===== src/rtl/mips_avalon_mem_ctrl.sv =====
// mips_avalon_mem_ctrl
//   Multi-cycle Avalon-MM master between the MIPS core datapath and the memory bus.
//   It accepts one byte/half/word load or store at a time and issues one word-aligned
//   bus transaction for it. Store data is replicated onto the byte lanes and the lanes
//   are selected with byteenable. Load data is taken from the selected lane(s) and then
//   sign- or zero-extended. Misaligned requests and bus timeouts end with an error response.
//
// Ports
//   clk, reset                 rising-edge clock, synchronous active-high reset
//   req_valid / req_ready      core request handshake
//   req_write, req_size,
//   req_signed, req_addr,
//   req_wdata                  request fields, latched when the request is accepted
//   rsp_valid / rsp_err /
//   rsp_rdata                  one-cycle completion pulse, error flag and extended load data
//   address, read, write,
//   writedata, byteenable      Avalon-MM master command outputs (all registered)
//   waitrequest, readdata      Avalon-MM slave responses
module mips_avalon_mem_ctrl #(
  parameter int ADDR_WIDTH     = 32,
  parameter bit BIG_ENDIAN     = 1'b0,
  parameter int TIMEOUT_CYCLES = 1024
) (
  input  logic                  clk,
  input  logic                  reset,
  input  logic                  req_valid,
  output logic                  req_ready,
  input  logic                  req_write,
  input  logic [1:0]            req_size,
  input  logic                  req_signed,
  input  logic [ADDR_WIDTH-1:0] req_addr,
  input  logic [31:0]           req_wdata,
  output logic                  rsp_valid,
  output logic                  rsp_err,
  output logic [31:0]           rsp_rdata,
  output logic [ADDR_WIDTH-1:0] address,
  output logic                  read,
  output logic                  write,
  input  logic                  waitrequest,
  output logic [31:0]           writedata,
  output logic [3:0]            byteenable,
  input  logic [31:0]           readdata
);

  localparam int CNT_W = (TIMEOUT_CYCLES > 1) ? $clog2(TIMEOUT_CYCLES + 1) : 1;
  // Abort happens on the wait cycle that brings the count up to TIMEOUT_CYCLES.
  localparam logic [CNT_W-1:0] CNT_LAST = (TIMEOUT_CYCLES > 0) ? CNT_W'(TIMEOUT_CYCLES - 1) : '0;

  typedef enum logic [1:0] {
    IDLE   = 2'd0,
    ACCESS = 2'd1,
    RESP   = 2'd2
  } state_t;

  state_t                  state_q, state_d;
  logic                    wr_q, wr_d;
  logic [1:0]              size_q, size_d;
  logic                    sgn_q, sgn_d;
  logic [1:0]              lo_q, lo_d;
  logic [CNT_W-1:0]        cnt_q, cnt_d;
  logic                    read_q, read_d;
  logic                    write_q, write_d;
  logic [ADDR_WIDTH-1:0]   address_q, address_d;
  logic [31:0]             writedata_q, writedata_d;
  logic [3:0]              byteenable_q, byteenable_d;
  logic                    rsp_err_q, rsp_err_d;
  logic [31:0]             rsp_rdata_q, rsp_rdata_d;

  // Lane placement for the incoming request
  logic [1:0]  in_lane;
  logic        in_half;
  logic        in_misaligned;
  logic [3:0]  in_be;
  logic [31:0] in_wdata;

  always_comb begin
    in_lane       = BIG_ENDIAN ? (2'd3 - req_addr[1:0]) : req_addr[1:0];
    in_half       = BIG_ENDIAN ? ~req_addr[1] : req_addr[1];
    in_misaligned = (req_size == 2'b11) ||
                    ((req_size == 2'b01) && req_addr[0]) ||
                    ((req_size == 2'b10) && (req_addr[1:0] != 2'b00));
    case (req_size)
      2'b00: begin
        in_be    = 4'b0001 << in_lane;
        in_wdata = {4{req_wdata[7:0]}};
      end
      2'b01: begin
        in_be    = in_half ? 4'b1100 : 4'b0011;
        in_wdata = {2{req_wdata[15:0]}};
      end
      default: begin
        in_be    = 4'b1111;
        in_wdata = req_wdata;
      end
    endcase
  end

  // Load extraction from the latched offset/size of the accepted request
  logic [1:0]  ld_lane;
  logic        ld_half;
  logic [7:0]  ld_byte;
  logic [15:0] ld_hword;
  logic [31:0] ld_data;

  always_comb begin
    ld_lane = BIG_ENDIAN ? (2'd3 - lo_q) : lo_q;
    ld_half = BIG_ENDIAN ? ~lo_q[1] : lo_q[1];
    case (ld_lane)
      2'd0:    ld_byte = readdata[7:0];
      2'd1:    ld_byte = readdata[15:8];
      2'd2:    ld_byte = readdata[23:16];
      default: ld_byte = readdata[31:24];
    endcase
    ld_hword = ld_half ? readdata[31:16] : readdata[15:0];
    case (size_q)
      2'b00:   ld_data = {{24{sgn_q & ld_byte[7]}}, ld_byte};
      2'b01:   ld_data = {{16{sgn_q & ld_hword[15]}}, ld_hword};
      default: ld_data = readdata;
    endcase
  end

  always_comb begin
    state_d      = state_q;
    wr_d         = wr_q;
    size_d       = size_q;
    sgn_d        = sgn_q;
    lo_d         = lo_q;
    cnt_d        = cnt_q;
    read_d       = read_q;
    write_d      = write_q;
    address_d    = address_q;
    writedata_d  = writedata_q;
    byteenable_d = byteenable_q;
    rsp_err_d    = rsp_err_q;
    rsp_rdata_d  = rsp_rdata_q;

    case (state_q)
      IDLE: begin
        if (req_valid) begin
          wr_d   = req_write;
          size_d = req_size;
          sgn_d  = req_signed;
          lo_d   = req_addr[1:0];
          cnt_d  = '0;
          if (in_misaligned) begin
            // Rejected without touching the bus
            state_d     = RESP;
            rsp_err_d   = 1'b1;
            rsp_rdata_d = '0;
          end else begin
            state_d      = ACCESS;
            read_d       = ~req_write;
            write_d      = req_write;
            address_d    = {req_addr[ADDR_WIDTH-1:2], 2'b00};
            writedata_d  = in_wdata;
            byteenable_d = in_be;
          end
        end
      end

      ACCESS: begin
        if (!waitrequest) begin
          state_d     = RESP;
          read_d      = 1'b0;
          write_d     = 1'b0;
          rsp_err_d   = 1'b0;
          rsp_rdata_d = wr_q ? 32'h0 : ld_data;
        end else begin
          cnt_d = cnt_q + 1'b1;
          if ((TIMEOUT_CYCLES != 0) && (cnt_q == CNT_LAST)) begin
            state_d     = RESP;
            read_d      = 1'b0;
            write_d     = 1'b0;
            rsp_err_d   = 1'b1;
            rsp_rdata_d = '0;
          end
        end
      end

      RESP: begin
        state_d     = IDLE;
        rsp_err_d   = 1'b0;
        rsp_rdata_d = '0;
      end

      default: state_d = IDLE;
    endcase
  end

  always_ff @(posedge clk) begin
    if (reset) begin
      state_q      <= IDLE;
      wr_q         <= 1'b0;
      size_q       <= 2'b00;
      sgn_q        <= 1'b0;
      lo_q         <= 2'b00;
      cnt_q        <= '0;
      read_q       <= 1'b0;
      write_q      <= 1'b0;
      address_q    <= '0;
      writedata_q  <= '0;
      byteenable_q <= '0;
      rsp_err_q    <= 1'b0;
      rsp_rdata_q  <= '0;
    end else begin
      state_q      <= state_d;
      wr_q         <= wr_d;
      size_q       <= size_d;
      sgn_q        <= sgn_d;
      lo_q         <= lo_d;
      cnt_q        <= cnt_d;
      read_q       <= read_d;
      write_q      <= write_d;
      address_q    <= address_d;
      writedata_q  <= writedata_d;
      byteenable_q <= byteenable_d;
      rsp_err_q    <= rsp_err_d;
      rsp_rdata_q  <= rsp_rdata_d;
    end
  end

  assign req_ready  = (state_q == IDLE);
  assign rsp_valid  = (state_q == RESP);
  assign rsp_err    = rsp_err_q;
  assign rsp_rdata  = rsp_rdata_q;
  assign address    = address_q;
  assign read       = read_q;
  assign write      = write_q;
  assign writedata  = writedata_q;
  assign byteenable = byteenable_q;

endmodule


===== config.mk =====
export PLATFORM = asap7
export DESIGN_NAME = mips_avalon_mem_ctrl
export DESIGN_NICKNAME = d
export VERILOG_FILES = /design/src/rtl/mips_avalon_mem_ctrl.sv
export SDC_FILE = /design/constraint.sdc
export NUM_CORES = 1
export LEC_CHECK = 0
export BUFFER_PORTS_ARGS = -buffer_cell BUFx2_ASAP7_75t_R
export CORE_ASPECT_RATIO = 1.2
export CORE_UTILIZATION = 27
export CORNER = BC
export CTS_CLUSTER_DIAMETER = 20
export DETAILED_ROUTE_END_ITERATION = 10
export GPL_ROUTABILITY_DRIVEN = 0
export HOLD_SLACK_MARGIN = 6.0
export PLACE_DENSITY = 0.55
export SLEW_MARGIN = 10
export SYNTH_ARGS = -nofsm -noshare
export SYNTH_HDL_FRONTEND = slang
export SYNTH_SLANG_ARGS = --single-unit

===== constraint.sdc =====
# times in ps, capacitances in fF
create_clock -name clk -period 236 [get_ports clk]
set_clock_uncertainty 20 [all_clocks]
set_input_delay 11.8 -clock clk [delete_from_list [all_inputs] [get_ports clk]]
set_output_delay 11.8 -clock clk [all_outputs]
set_load 5 [all_outputs]

===== asap7_excerpts/config.mk =====
# Some lines of asap7/config.mk
# A value set with ?= is a default, which the design's own settings replace.
export DONT_USE_CELLS          = *x1p*_ASAP7* *xp*_ASAP7*
export DONT_USE_CELLS          += SDF* ICG*
export MIN_ROUTING_LAYER       ?= M2
export MIN_CLK_ROUTING_LAYER   ?= M4
export MAX_ROUTING_LAYER       ?= M7

===== asap7_excerpts/tech.lef =====
# Some lines of asap7/lef/asap7_tech_1x_201209.lef
LAYER M1
  TYPE ROUTING ;
  DIRECTION VERTICAL ;
  PITCH 0.036 ;
  WIDTH 0.018 ;
END M1
LAYER M2
  TYPE ROUTING ;
  DIRECTION HORIZONTAL ;
  WIDTH 0.018 ;
  PITCH 0.045 0.036 ;
END M2
LAYER M3
  TYPE ROUTING ;
  DIRECTION VERTICAL ;
  PITCH 0.036 ;
  WIDTH 0.018 ;
END M3
LAYER M4
  TYPE ROUTING ;
  DIRECTION HORIZONTAL ;
  PITCH 0.048 ;
  WIDTH 0.024 ;
END M4
LAYER M5
  TYPE ROUTING ;
  DIRECTION VERTICAL ;
  PITCH 0.048 ;
  WIDTH 0.024 ;
END M5
LAYER M6
  TYPE ROUTING ;
  DIRECTION HORIZONTAL ;
  PITCH 0.064 ;
  WIDTH 0.032 ;
END M6
LAYER M7
  TYPE ROUTING ;
  DIRECTION VERTICAL ;
  PITCH 0.064 ;
  WIDTH 0.032 ;
  TYPE ROUTING ;
  DIRECTION VERTICAL ;
END M7
# Some lines of asap7/lef/asap7sc7p5t_28_R_1x_220121a.lef
SITE asap7sc7p5t
  CLASS CORE ;
  SIZE 0.054 BY 0.270 ;
END asap7sc7p5t

===== asap7_excerpts/setRC.tcl =====
# Some lines of asap7/setRC.tcl
# kohm/um and fF/um, for estimates until the routed wires are extracted.
set_layer_rc -layer M2 -resistance 4.62311E-02 -capacitance 1.84542E-01
set_layer_rc -layer M3 -resistance 3.63251E-02 -capacitance 1.53955E-01
set_layer_rc -layer M4 -resistance 2.03083E-02 -capacitance 1.89434E-01
set_layer_rc -layer M5 -resistance 1.93005E-02 -capacitance 1.71593E-01
set_layer_rc -layer M6 -resistance 1.18619E-02 -capacitance 1.76146E-01
set_layer_rc -layer M7 -resistance 1.25311E-02 -capacitance 1.47030E-01
set_wire_rc -signal -resistance 3.23151E-02 -capacitance 1.73323E-01
set_wire_rc -clock -resistance 5.13971E-02 -capacitance 1.44549E-01

===== asap7_excerpts/cells.lib =====
/* An excerpt, not the whole library; the values are those that the flow read. It holds, for a
   selection of cell families, the type with the most instances after synthesis (run 1). Some cells
   of the worst setup path after synthesis (run 1) are included. Delay tables are given for some
   arcs of that path. All files have the units and conditions of the first. Other cells, attributes
   and tables are omitted. */
/* asap7/lib/NLDM/asap7sc7p5t_AO_RVT_FF_nldm_211120.lib.gz */
library (asap7sc7p5t_AO_RVT_FF_nldm_211120) {
  delay_model : table_lookup;
  capacitive_load_unit (1,ff);
  leakage_power_unit : "1pW";
  time_unit : "1ps";
  voltage_unit : "1V";
  input_threshold_pct_fall : 50;
  input_threshold_pct_rise : 50;
  nom_temperature : 0;
  nom_voltage : 0.77;
  output_threshold_pct_fall : 50;
  output_threshold_pct_rise : 50;
  slew_lower_threshold_pct_fall : 10;
  slew_lower_threshold_pct_rise : 10;
  slew_upper_threshold_pct_fall : 90;
  slew_upper_threshold_pct_rise : 90;
  operating_conditions (PVT_0P77V_0C) {
    process : 1;
    temperature : 0;
    voltage : 0.77;
  }
  cell (AO21x1_ASAP7_75t_R) {
    area : 0.08748;
    leakage_power () {
      value : 82.0151;
    }
    pin (Y) {
      direction : output;
      function : "(A1 * A2) + (B)";
    }
    pin (A1) {
      direction : input;
      capacitance : 0.620008;
    }
    pin (A2) {
      direction : input;
      capacitance : 0.634173;
    }
    pin (B) {
      direction : input;
      capacitance : 0.634463;
    }
  }
}
/* asap7/lib/NLDM/asap7sc7p5t_INVBUF_RVT_FF_nldm_220122.lib.gz */
library (asap7sc7p5t_INVBUF_RVT_FF_nldm_211120) {
  lu_table_template (delay_template_7x7_x1) {
    variable_1 : input_net_transition;
    variable_2 : total_output_net_capacitance;
  }
  cell (BUFx6f_ASAP7_75t_R) {
    area : 0.1458;
    pin (Y) {
      direction : output;
      function : "A";
      timing () {
        related_pin : "A";
        timing_sense : positive_unate;
        timing_type : combinational;
        cell_fall (delay_template_7x7_x1) {
          index_1 ("5, 10, 20, 40, 80, 160, 320");
          index_2 ("2.88, 5.76, 11.52, 23.04, 46.08, 92.16, 184.32");
          values ( \
            "11.6621, 13.293, 16.0337, 20.8956, 30.1405, 48.369, 84.7359", \
            "13.3651, 14.9841, 17.745, 22.5971, 31.841, 50.0699, 86.4332", \
            "16.4406, 18.0847, 20.795, 25.6444, 34.9128, 53.1437, 89.5148", \
            "20.8547, 22.59, 25.426, 30.38, 39.6808, 57.9089, 94.2168", \
            "27.0463, 28.9333, 31.9833, 37.1106, 46.4456, 64.7215, 101.006", \
            "35.7222, 37.8226, 41.1084, 46.4533, 55.8543, 74.0139, 110.301", \
            "48.2373, 50.5824, 54.2681, 60.1279, 69.7688, 87.9994, 124.265" \
          );
        }
      }
    }
    pin (A) {
      direction : input;
      capacitance : 1.33316;
    }
  }
  cell (INVx1_ASAP7_75t_R) {
    area : 0.04374;
    leakage_power () {
      value : 32.6162;
    }
    pin (Y) {
      direction : output;
      function : "!A";
      timing () {
        related_pin : "A";
        timing_sense : negative_unate;
        timing_type : combinational;
        cell_rise (delay_template_7x7_x1) {
          index_1 ("5, 10, 20, 40, 80, 160, 320");
          index_2 ("0.72, 1.44, 2.88, 5.76, 11.52, 23.04, 46.08");
          values ( \
            "5.14806, 7.10554, 10.9386, 18.4988, 33.611, 63.8098, 124.057", \
            "6.61307, 8.77241, 12.5882, 20.1878, 35.2695, 65.3812, 125.717", \
            "8.68634, 11.5546, 16.0743, 23.6779, 38.7117, 68.7532, 129.057", \
            "11.5826, 15.3862, 21.4407, 30.6086, 45.8807, 76.0423, 136.01", \
            "15.5679, 20.7902, 28.861, 41.2033, 59.6935, 89.9615, 149.886", \
            "21.3729, 28.3053, 39.0587, 55.8996, 80.5968, 117.616, 178.899", \
            "30.1036, 39.2435, 53.6985, 75.924, 109.691, 159.007, 233.942" \
          );
        }
      }
    }
    pin (A) {
      direction : input;
      capacitance : 0.683716;
    }
  }
}
/* asap7/lib/NLDM/asap7sc7p5t_SEQ_RVT_FF_nldm_220123.lib */
library (asap7sc7p5t_SEQ_RVT_FF_nldm_220123) {
  cell (DFFHQNx1_ASAP7_75t_R) {
    area : 0.2916;
    leakage_power () {
      value : 150.698;
    }
    pin (QN) {
      direction : output;
      function : "IQN";
    }
    pin (CLK) {
      direction : input;
      capacitance : 0.52201;
    }
    pin (D) {
      direction : input;
      capacitance : 0.62135;
    }
    ff (IQN,IQNN) {
      clocked_on : "CLK";
      next_state : "!D";
    }
  }
}

# Word-level counts from Yosys, hierarchy flattened
# Index checks and enable logic that the tools add are counted.
[classes]
add_sub_neg = 1
n_eq_ne = 14
shift = 1
n_mux = 33
bitwise_logic = 4
reduce_logical = 17
[op_table]
columns = ["cell", "n"]
rows = [
  ["2-to-1 mux 32 bit", 5],
  ["case mux 32 bit (2 select lines)", 2],
  ["case mux 32 bit (3 select lines)", 1],
  ["case mux 8 bit (3 select lines)", 1],
  ["2-to-1 mux 11 bit", 2],
  ["case mux 11 bit (2 select lines)", 1],
  ["2-to-1 mux 16 bit", 1],
  ["adder 11 x 1 -> 11 bit, second input constant", 1],
  ["equality test 11 x 10 -> 1 bit, second input constant", 1],
  ["2-to-1 mux 1 bit", 10],
  ["equality test 2 x 1 -> 1 bit, second input constant", 4],
  ["equality test 2 bit, second input constant", 4],
  ["logical NOT 2 bit", 4],
  ["2-to-1 mux 2 bit", 4],
  ["case mux 4 bit (2 select lines)", 1],
  ["AND reduction 4 bit", 2],
  ["inequality test 2 bit, second input constant", 3],
  ["AND reduction 3 bit", 2],
  ["2-to-1 mux 4 bit", 1],
  ["case mux 1 bit (2 select lines)", 2],
  ["case mux 2 bit (2 select lines)", 1],
  ["AND reduction 2 bit", 2],
  ["nonzero test 2 bit", 2],
  ["<< shifter 1 x 2 -> 4 bit, first input constant", 1],
  ["other kinds (8)", 12],
]
[totals]
reg_bits = 120
input_bits = 104
wordCells = 83

# Longest topological paths before layout
# Gate-level depths: netlist (run 1).
[logic_depth]
word_depth = 7
ltp_mapped = 9
mapped_depth_nobuf = 5

# Least setup slack after synthesis (run 1)
# Ideal clock, no wire load.
[synth_path]
path_type = "flip-flop to flip-flop"
start = "register cnt_q[0]"
end = "register state_q[1]"
setup_ps = 15.1
arrival_time_ps = 227.7
path_slack_ps = -26.8
stages_incl_launch_ff = 10
n_path_buf = 4
cell_sequence = "DFFHQNx1 BUFx6f OR5x1 BUFx3 OR5x1 AO32x1 BUFx6f BUFx6f OR4x1 INVx1"
[synth_between]
elab_chain_len = 3
[synth_lines]
columns = ["element", "line", "source"]
rows = [
  ["start: declaration", "60", "logic [CNT_W-1:0] cnt_q, cnt_d;"],
  ["start signal: assignment", "211", "cnt_q <= cnt_d;"],
  ["equality test 11 x 10 -> 1 bit", "170", "if ((TIMEOUT_CYCLES != 0) && (cnt_q == CNT_LAST)) begin"],
  ["inequality test 3 bit (no line)", "n/a", ""],
  ["AND reduction 2 bit (no line)", "n/a", ""],
  ["end signal: assignment", "206", "state_q <= state_d;"],
  ["end: declaration", "55", "state_t state_q, state_d;"],
]
# Every way passes these cells.
# A chain may end at the register's enable or synchronous reset.

# Worst setup path in the final report (run 1)
[layout_path]
start = "register cnt_q[4]"
end = "register rsp_rdata_q[5] (netlist: rsp_rdata[5])"
[layout_between]
elab_chain_len = 3
[layout_lines]
columns = ["element", "line", "source"]
rows = [
  ["equality test 11 x 10 -> 1 bit", "170", ""],
  ["inequality test 3 bit (no line)", "n/a", ""],
  ["AND reduction 4 bit (no line)", "n/a", ""],
  ["end signal: assignment", "218", "rsp_rdata_q <= rsp_rdata_d;"],
  ["end: declaration", "67", "logic [31:0] rsp_rdata_q, rsp_rdata_d;"],
]
# Every way passes these cells.

# Use of the excerpt's cells after synthesis (run 1)
[synth_cells_by_type]
columns = ["lib_cell", "n", "area_um2"]
rows = [
  ["AO21x1", 128, 11.197],
  ["INVx1", 124, 5.424],
  ["DFFHQNx1", 120, 34.992],
  ["BUFx6f", 4, 0.583],
  ["types not in the excerpt (26)", 402, 44.032],
  ["all cells", 778, 96.228],
]

# Cell delays on the worst setup path before layout (run 1)
# Ideal clock, no wire load.
[synth_launch]
path_type = "flip-flop to flip-flop"
launch_clk_at_ps = 0.0
[synth_arcs]
columns = ["lib_cell", "pins", "edges", "input_transition_ps", "fanout", "output_load_fF", "cell_delay_ps"]
rows = [
  ["DFFHQNx1", "CLK to QN", "rise to fall", 0.0, 1, 1.33, 33.7],
  ["BUFx6f", "A to Y", "fall to fall", 16.7, 7, 5.42, 16.9],
  ["OR5x1", "A to Y", "fall to fall", 8.2, 1, 0.69, 25.4],
  ["BUFx3", "A to Y", "fall to fall", 11.4, 7, 5.16, 18.0],
  ["OR5x1", "D to Y", "fall to fall", 11.9, 2, 1.52, 35.7],
  ["AO32x1", "B2 to Y", "fall to fall", 15.8, 2, 1.98, 28.2],
  ["BUFx6f", "A to Y", "fall to fall", 14.7, 10, 12.03, 19.4],
  ["BUFx6f", "A to Y", "fall to fall", 13.7, 10, 9.82, 18.1],
  ["OR4x1", "C to Y", "fall to fall", 11.9, 1, 0.68, 26.1],
  ["INVx1", "A to Y", "fall to rise", 9.9, 1, 0.62, 6.3],
]
[synth_path_end]
arrival_time_ps = 227.7
required_time_ps = 200.9
path_slack_ps = -26.8

==> results of run 1 <==
==> worst max-delay path by stage <==
stage	from	endpoint	slack (ps)	cells after the start
4_1_cts	cnt_q[4]	rsp_rdata[19]	2	6
5_1_grt	ld_lane[1]	rsp_rdata[18]	0.2	7
3_5_place_dp	cnt_q[4]	rsp_rdata[17]	-1	6
3_3_place_gp	cnt_q[4]	rsp_rdata[28]	0.9	6
2_1_floorplan	cnt_q[0]	state_q[1]	-19	9
6_report	cnt_q[4]	rsp_rdata[5]	5	5
==> layout make-up <==
type | count | share of cell area [%]
Clock buffer | 21 | 3.05
Clock inverter | 11 | 1.26
Inverter | 124 | 3.45
Multi-Input combinational cell | 465 | 32.3
Sequential cell | 120 | 22.3
Tap cell | 152 | 2.82
Tie cell | 2 | 0.0556
Timing Repair Buffer | 737 | 34.8
==> flip-flops by register name, indices dropped and copies added, names as in the netlist <==
register    count
read            1
byteenable      4
wr_q            1
write           1
rsp_err         1
rsp_rdata      32
cnt_q          11
writedata      32
sgn_q           1
size_q          2
address        30
state_q         2
ld_lane         2
==> logic make-up (layout without fill, tap and decap cells) <==
group / after synthesis / count (layout) / share of synthesized area (%)
AO/OA/AOI/OAI: 319 / 319 / 38.6
buffers and inverters: 193 / 893 / 11.2
AND/OR/NAND/NOR: 145 / 146 / 13.8
flip-flops: 120 / 120 / 36.4
other: 1 / 2 / 0.0455
==> worst max-delay path: stages, from the launching register on <==
cell      delay (ps)
DFFHQNx1          38
OR5x1             37
OR5x1             30
AO32x1            28
OR3x2             40
AO32x1            29
==> power by group <==
group	internal (mW)	total, mW	switching, mW
Sequential	0.833	0.852	0.0185
Clock	0.625	1.05	0.426
Combinational	0.419	0.810	0.390
Total	1.88	2.71	0.834
==> cell usage after synthesis, types with 10 or more instances <==
| cell type | number |
|---|---|
| AND2x2 | 39 |
| AO21x1 | 128 |
| AO221x1 | 11 |
| AO32x1 | 17 |
| AOI21x1 | 10 |
| AOI221x1 | 16 |
| BUFx2 | 63 |
| DFFHQNx1 | 120 |
| INVx1 | 124 |
| NAND2x1 | 32 |
| NOR2x1 | 28 |
| OA211x2 | 80 |
| OA21x2 | 22 |
| OA31x2 | 16 |
| OR2x2 | 18 |
==> stage by stage <==
stage / hold WS [ps] / cell area, um2
detailed placement: 14.4 / 114
floorplan: 1.35 / 96.4
global placement: 14.2 / 114
finish: 5.12 / 157
CTS: -38.0 / 138
global route: 6.08 / 157
==> layer usage <==
| layer | global-route usage (%) | vias up | wire length (um) |
|---|---|---|---|
| M6 | 0 | 0 | 0 |
| M1 | - | 4095 | - |
| M5 | 2.06 | 0 | 87 |
| M4 | 3.85 | 105 | 349 |
| M7 | 0 | - | 0 |
| M2 | 16.7 | 5522 | 1150 |
| M3 | 16.9 | 699 | 1670 |
==> what timing repair did <==
item,in CTS,in global routing
hold buffers,230,260
hold endpoints to repair,120,103
setup buffers,0,0
gates resized for setup,0,1
setup endpoints to repair,0,16
==> flow_summary.toml, run 1 <==
[floorplanning]
fp.dieH_um = 22.7
floorplan.rows = 76
fp.dieW_um = 19.2
boundaryPins = 209
floorplan.die_area_um2 = 436
core_outline_area_um2 = 352
floorplan.initialDensity_pct = 27.3

[cells_and_area]
multiInputGateArea_um2 = 50.8
final_core_utilization_pct = 44.6
layout.cells.most_common = "BUFx2"
fillerInstances = 1688
nNetsFinal = 1571
layout.cells.non_filler = 1632
layout-drive-gt1-share_pct = 64.7
antenna_cells = 0
area_growth_from_synthesis_to_final_layout_pct = 63.4
area.sequential_um2 = 35.0
layout.cells.most_common_list = "BUFx2 (696), AO21x1 (128), INVx1 (124)"

[job]
maxCapViolations = 0

[timing]
fmaxAchievable_ghz = 4.33
final.setup.worst_slack_ps = 4.94
period_minus_slack_ps = 231
setup_viol = 0
hold_violations = 0
setup_repair_after_global_routing_missed_its_margin = "false"
part_of_the_cycle_the_worst_path_needs_pct = 97.9
worst_slew_pin_slew_ps = 179
slew_limit_fails = 0
fin_tns_setup_ps = 0
timing.max_slew.rel_slack_pct = 43.9

[critical_path]
ff_to_ff_setup_slack_ps = 5
critical_path.reg2reg.startpoint = "cnt_q[4]"
timing.critical_path.fanout_max = 17
startpoint_type = "register"
timing.setup.critical_path_class = "register to register"
timing.critical_path.to_type = "register"
r2r.worst_path.cells = 5
regToRegEndpoint = "rsp_rdata[5]"
critical_path_arrival_ps = 271
worstPathRequired_ps = 276

[synthesis]
yosys_warnings = 1
synth_top_cell_area_share_pct = 36.4
yosys_register_bits = 120
syn_inst = 778
synthArstFlopShare_pct = 0
post_synth.cell_area_avg_um2 = 0.124
commonest_register_cell_after_synthesis = "DFFHQNx1"
synth.area.top_cells = "DFFHQNx1 (36%), AO21x1 (12%), OA211x2 (9.7%)"
synth_top_cell_by_area = "DFFHQNx1"
synth_cell_types = 30
post_synthesis_instance_area_um2 = 96.2
ys_seq_area_share_pct = 36.4

[route]
vias = 10400
drc = 0
route.detailed.wl_per_inst_um = 1.99
vias_per_cell = 6.39
antenna_violating_nets_post_route = 0
initialDrtViolationCount = 203
finalWirelength_mm = 3.25
firstDrtPassIters = 4

[clocking]
cts_root_buffer = "BUFx4"
cts.reportedPaths.clkPinSlew_ps = 13
h_tree_level_count = 4
cts_made_buffers = 17
tritoncts_clock_tree = "done"
cts.sink_count = 120
cts_max_path_buffers = 2
clock_latency_ps = 63

[run_status]
run_status = "complete, no violations"

[global_route]
grt_pass1_wl_mm = 4.49
total_global_routing_track_utilization_pct = 8.12
grt_pass1_vias = 8756
largest_net_degree_at_the_start_of_global_routing = 69
global_route.overflow_total = 0

[placed_design]
placement.setup.worst_slack_ps = -1.23
dpl.cell_count = 1109
place_hpwl_mm = 2.07
port_buffers = 206

[worst_hold_path]
worst_hold_path.num_cells = 7
worst_min_delay_path_class = "primary input to register"
hp-start = "req_valid"
min_to = "cnt_q[6]"

[power_and_ir_drop]
p_leak_nw = 99.5
max-vdd-ir-drop_uv = 5660
cellPowerDensity_nw_per_um2 = 17200
total_chip_power_mw = 2.71
(Power assumes the default switching activity.)
==> run 2, diff against run 1 <==
--- a/config.mk
+++ b/config.mk
@@ -5,6 +5,7 @@
 export SDC_FILE = /design/constraint.sdc
 export NUM_CORES = 1
 export LEC_CHECK = 0
+export ABC_AREA = 1
 export BUFFER_PORTS_ARGS = -buffer_cell BUFx2_ASAP7_75t_R
 export CORE_ASPECT_RATIO = 1.2
 export CORE_UTILIZATION = 27
==> run 2 against run 1 <==
Effect of this change: combinational power shrank 4.1%; area after synthesis down 1.1%; critical path depth is 3 higher; utilization increased by 0.81 points; sequential power increased by 0.7%; critical endpoint is now rsp_rdata[18]; the flow now finishes with violations (negative hold slack); synthesized cell count increased by 2.1%; critical path type unchanged; die area is 0.97% lower.
==> flow_summary.toml, run 2 <==
[cells_and_area]
layout.cells.most_common_list = "BUFx2 (719), INVx1 (155), OA21x2 (129)"
layout.cells.most_common = "BUFx2"
antenna_cells = 0
fillerInstances = 1627
area_growth_from_synthesis_to_final_layout_pct = 64.9
layout-drive-gt1-share_pct = 63.9
final_area_um2 = 157
nNetsFinal = 1617

[clocking]
h_tree_level_count = 4
cts.sink_count = 120
cts.reportedPaths.clkPinSlew_ps = 12
cts_root_buffer = "BUFx4"
tritoncts_clock_tree = "done"
cts_made_buffers = 17
cts_max_path_buffers = 2
clock_latency_ps = 62

[global_route]
grt_pass1_wl_mm = 4.17
total_global_routing_track_utilization_pct = 7.56
global_route.overflow_total = 0
grt_pass1_vias = 8164
largest_net_degree_at_the_start_of_global_routing = 49

[worst_hold_path]
min_to = "rsp_rdata[6]"
worst_hold_path.num_cells = 7
worst_min_delay_path_class = "primary input to register"
hp-start = "readdata[6]"

[timing]
worst_slew_pin_slew_ps = 118
whs_ps = -1.25
slew_limit_fails = 0
hold_violations = 1
timing.max_slew.rel_slack_pct = 63.2
fmaxAchievable_ghz = 4.36
part_of_the_cycle_the_worst_path_needs_pct = 97.2
setup_viol = 0
period_minus_slack_ps = 229

[run_status]
run_status = "finished with violations"
violations = "negative hold slack"

[floorplanning]
floorplan.rows = 75
boundaryPins = 209
fp.dieH_um = 22.6
core_outline_area_um2 = 346
floorplan.initialDensity_pct = 27.5
fp.dieW_um = 19.1
floorplan.die_area_um2 = 432

[placed_design]
place_hpwl_mm = 1.92
postPlaceCellArea_um2 = 113
port_buffers = 206

[route]
firstDrtPassIters = 4
route.detailed.wl_per_inst_um = 1.86
antenna_violating_nets_post_route = 0
finalWirelength_mm = 3.11
vias_per_cell = 5.96
wl_m4_um = 379
wl_m2_mm = 1.13
initialDrtViolationCount = 142
vias = 9980
drc = 0
route.m3.wl_mm = 1.54

[power_and_ir_drop]
cellPowerDensity_nw_per_um2 = 17000
p_leak_nw = 99.5
max-vdd-ir-drop_uv = 6490
total_chip_power_mw = 2.67

[synthesis]
largest_family_of_logic_cells_by_synthesized_area = "compound AO/OA/AOI/OAI gates"
synth.area.top_cells = "DFFHQNx1 (37%), OA21x2 (14%), OAI21x1 (8.7%)"
compound_cell_area_share_of_the_yosys_netlist_pct = 37.9
post-synth-top-count-cell = "INVx1"
yosys_register_bits = 120
synthesized_area_fraction_occupied_by_xor_and_xnor_cells_pct = 0
post_synthesis_instance_area_um2 = 95.2
synth_cell_types = 31
synth_top_cell_area_share_pct = 36.8
yosys_warnings = 1
commonest_register_cell_after_synthesis = "DFFHQNx1"
post_synth.cell_area_avg_um2 = 0.120
ys_seq_area_share_pct = 36.8
synthArstFlopShare_pct = 0
synthSimpleGateAreaFrac_pct = 12.9
synth_top_cell_by_area = "DFFHQNx1"
syn_inst = 794
synthesized_area_fraction_occupied_by_adder_cells_pct = 0
synth.cells.most_frequent = "INVx1 (155), OA21x2 (129), DFFHQNx1 (120)"

[critical_path]
worstPathRequired_ps = 263
critical_path.reg2reg.startpoint = "state_q[0]"
crit_path_max_incr_delay_ps = 51
critical_path.top_delay_family = "buffers and inverters"
cp_num_cells = 8
critical_path_arrival_ps = 256
timing.critical_path.cells = "INVx1, AND3x4, BUFx2, OAI21x1, NAND2x2, BUFx6f, OAI21x1, AOI21x1"
regToRegEndpoint = "rsp_rdata[18]"
startpoint_type = "register"
critical-path-slowest-cell = "DFFHQNx2"
number_of_buffers_and_inverters_on_the_critical_path = 3
timing.critical_path.fanout_max = 14
timing.critical_path.to_type = "register"
timing.setup.critical_path_class = "register to register"
r2r.worst_path.cells = 8
ff_to_ff_setup_slack_ps = 7
worst_path_most_repeated_cell = "OAI21x1"

[job]
maxCapViolations = 0
run 2: routing by layer:
layer  share of wire (%)  track usage (%)  up-vias
M1                     -                -     4011
M2                    36             16.1     5267
M3                    49             14.6      622
M4                    12             4.50       80
M5                   2.1             1.88        0
M6                     0                0        0
M7                     0                0        -
run 2: area by class of cell:
class                      instances  area [um2]  share of cell area (%)
timing repair buffer             751        55.9                    35.6
multi-input combinational        463        48.4                    30.8
sequential                       120        35.0                    22.3
inverter                         158        6.95                    4.43
clock buffer                      22        5.15                    3.28
tap                              150        4.37                    2.79
clock inverter                     9        1.06                   0.678
tie                                2      0.0875                  0.0557
run 2: worst max path at each step:
stage	from	to	slack (ps)
2_1_floorplan	cnt_q[1]	rsp_rdata[11]	16
3_3_place_gp	ld_lane[1]	rsp_rdata[29]	12
3_5_place_dp	ld_lane[1]	rsp_rdata[21]	9
4_1_cts	cnt_q[1]	rsp_rdata[18]	5
5_1_grt	cnt_q[1]	rsp_rdata[2]	-0.2
6_report	state_q[0]	rsp_rdata[18]	7
run 2: where the power goes:
group / switching (mW) / total (mW) / leakage, nW / internal [mW]
Clock: 0.386 / 1.04 / 5.70 / 0.652
Sequential: 0.0216 / 0.858 / 19.7 / 0.837
Combinational: 0.384 / 0.777 / 74.2 / 0.393
Total: 0.791 / 2.67 / 99.5 / 1.88
run 2: cells by family after synthesis:
kind of cell	after synthesis
AOI/OAI and AO/OA	336
buffers and inverters	210
and+or+nand+nor	127
DFF	120
other	1
run 2: worst register-to-register path: cells and delay by family (launching register included):
kind / cells / stage delay (ps)
and+or+nand+nor: 2 / 45
DFF: 1 / 51
AOI/OAI and AO/OA: 3 / 39
buffers and inverters: 3 / 60
run 2: per-stage QoR:
| step | hold WS (ps) | TNS [ps] | utilization [%] | setup slack [ps] | std cells |
|---|---|---|---|---|---|
| after floorplan | -2.63 | 0 | - | 16.3 | 795 |
| final | -1.25 | 0 | 45.4 | 6.62 | 1675 |
| after global routing | -2.61 | -0.466 | 45.4 | -0.234 | 1675 |
| after detailed placement | 8.90 | 0 | 32.6 | 8.76 | 1126 |
| after global placement | 8.83 | 0 | 32.6 | 12.3 | 1126 |
| after CTS | -40.6 | 0 | 39.3 | 4.82 | 1390 |
run 2: timing repair:
item	CTS	global route
endpoints found under the setup margin	0	31
setup buffers	0	5
resized for setup	0	3
hold endpoints to repair	120	110
hold buffers	233	280
==> run 3, diff against run 2 <==
--- a/config.mk
+++ b/config.mk
@@ -13,7 +13,6 @@
 export CTS_CLUSTER_DIAMETER = 20
 export DETAILED_ROUTE_END_ITERATION = 10
 export GPL_ROUTABILITY_DRIVEN = 0
-export HOLD_SLACK_MARGIN = 6.0
 export PLACE_DENSITY = 0.55
 export SLEW_MARGIN = 10
 export SYNTH_ARGS = -nofsm -noshare
==> run 3 against run 2 <==
Effect of this change: via count fell by 4.3%; clock power barely moved; maximum frequency fell by 0.20%; the run now ends clean; combinational power fell by 2%; cell count fell by 2.9%; count of clock-buffer cells in the layout did not move; cell area fell by 2.2%; largest cell class unchanged; sequential share of layout area rose by 0.51 points; register-to-register slack barely moved; largest power group unchanged; critical path depth fell by 1; sequential power barely moved.
==> flow_summary.toml, run 3 (synthesis results as in run 2) <==
[route]
route.detailed.wl_per_inst_um = 1.82
vias_per_cell = 5.87
highest-signal-layer = "M5"
wl_m2_mm = 1.11
wl_m4_um = 344
finalWirelength_mm = 2.95
firstDrtPassIters = 4
vias = 9554
initialDrtViolationCount = 145
route.m3.wl_mm = 1.44
antenna_violating_nets_post_route = 0
drc = 0

[cells_and_area]
layout-drive-gt1-share_pct = 62.7
layout.cells.non_filler = 1627
layout.cells.most_common = "BUFx2"
layout.cells.most_common_list = "BUFx2 (671), INVx1 (155), OA21x2 (129)"
area_growth_from_synthesis_to_final_layout_pct = 61.2
nNetsFinal = 1569
fillerInstances = 1648
antenna_cells = 0
final_core_utilization_pct = 44.4

[timing]
hold_violations = 0
part_of_the_cycle_the_worst_path_needs_pct = 97.4
slew_limit_fails = 0
timing.max_slew.rel_slack_pct = 65.4
fin_tns_setup_ps = 0
period_minus_slack_ps = 230
fmaxAchievable_ghz = 4.35
setup_viol = 0
worst_slew_pin_slew_ps = 111

[floorplanning]
fp.dieH_um = 22.6
core_outline_area_um2 = 346
fp.dieW_um = 19.1
boundaryPins = 209
floorplan.initialDensity_pct = 27.5
floorplan.die_area_um2 = 432
floorplan.rows = 75

[clocking]
cts.sink_count = 120
cts_made_buffers = 17
cts.reportedPaths.clkPinSlew_ps = 12
cts_max_path_buffers = 2
h_tree_level_count = 4
cts_root_buffer = "BUFx4"
clock_latency_ps = 62
tritoncts_clock_tree = "done"

[global_route]
grt_pass1_wl_mm = 4.18
largest_net_degree_at_the_start_of_global_routing = 49
grt_pass1_vias = 8103
total_global_routing_track_utilization_pct = 7.60
global_route.overflow_total = 0

[worst_hold_path]
worst_min_delay_path_class = "primary input to register"

[critical_path]
worstPathRequired_ps = 270
timing.setup.critical_path_class = "register to register"
timing.critical_path.to_type = "register"
timing.critical_path.fanout_max = 38
critical_path_arrival_ps = 264
startpoint_type = "register"

[placed_design]
port_buffers = 206
dpl.cell_count = 1126
place_hpwl_mm = 1.92

[run_status]
run_status = "complete, no violations"

[power_and_ir_drop]
cellPowerDensity_nw_per_um2 = 17300
max-vdd-ir-drop_uv = 6530
p_leak_nw = 97.7

[job]
maxCapViolations = 0
==> run 3: cell types whose count changed in the layout (fill, tap and decap cells not counted) <==
cell / delta
BUFx2: -48
BUFx4f: -1
BUFx3: +1
==> run 3: path summary, 6_finish.rpt <==
kind              startpoint             to  slack (ps)  cells past startpoint
setup / recovery  state_q[0]  writedata[20]           6                      7
hold / removal         reset  writedata[28]           1                      6
setup reg to reg  state_q[0]  writedata[20]           6                      7
hold reg to reg      rsp_err        rsp_err          17                      1
==> run 3: final cells by class <==
class | count | area, um2 | share of cell area (%)
tie cells | 2 | 0.0875 | 0.0570
inverters | 158 | 6.95 | 4.53
multi-input cells | 463 | 48.4 | 31.5
well taps | 150 | 4.37 | 2.85
repair buffers | 703 | 52.4 | 34.2
flip-flops and latches | 120 | 35.0 | 22.8
clock inverters | 9 | 1.06 | 0.694
clock buffers | 22 | 5.15 | 3.35
==> run 3: through the flow <==
step           hold WS [ps]  cell area, um2  setup slack, ps  power [mW]
2_1_floorplan         -2.63            95.2             16.3        1.32
3_3_place_gp           8.83             113             12.3        1.44
3_5_place_dp           8.90             113             8.76        1.44
4_1_cts               -41.6             136             5.01        2.56
5_1_grt              -0.116             153           -0.844        2.72
6_report               1.49             153             6.16        2.65
==> run 3: layer usage <==
| metal | track usage [%] | vias up |
|---|---|---|
| M3 | 14.7 | 532 |
| M2 | 16.2 | 5033 |
| M7 | 0 | - |
| M6 | 0 | 0 |
| M4 | 4.50 | 74 |
| M5 | 1.88 | 0 |
| M1 | - | 3915 |
==> run 3: repair_timing <==
action | CTS | global route
endpoints found under the hold margin | 119 | 117
setup buffers | 0 | 5
hold buffers | 233 | 232
setup endpoints to repair | 0 | 31
gates resized for setup | 0 | 2
==> run 3: power by group <==
| part | total, mW | internal (mW) | switching [mW] |
|---|---|---|---|
| Clock | 1.03 | 0.652 | 0.382 |
| Sequential | 0.858 | 0.837 | 0.0213 |
| Combinational | 0.760 | 0.383 | 0.377 |
==> run 3: worst max-delay path, stage by stage (launching register included) <==
cell	delay, ps
DFFHQNx2	50
AND3x1	29
AND2x2	25
INVx2	12
BUFx6f	21
AO21x1	27
AOI21x1	9
BUFx2	15
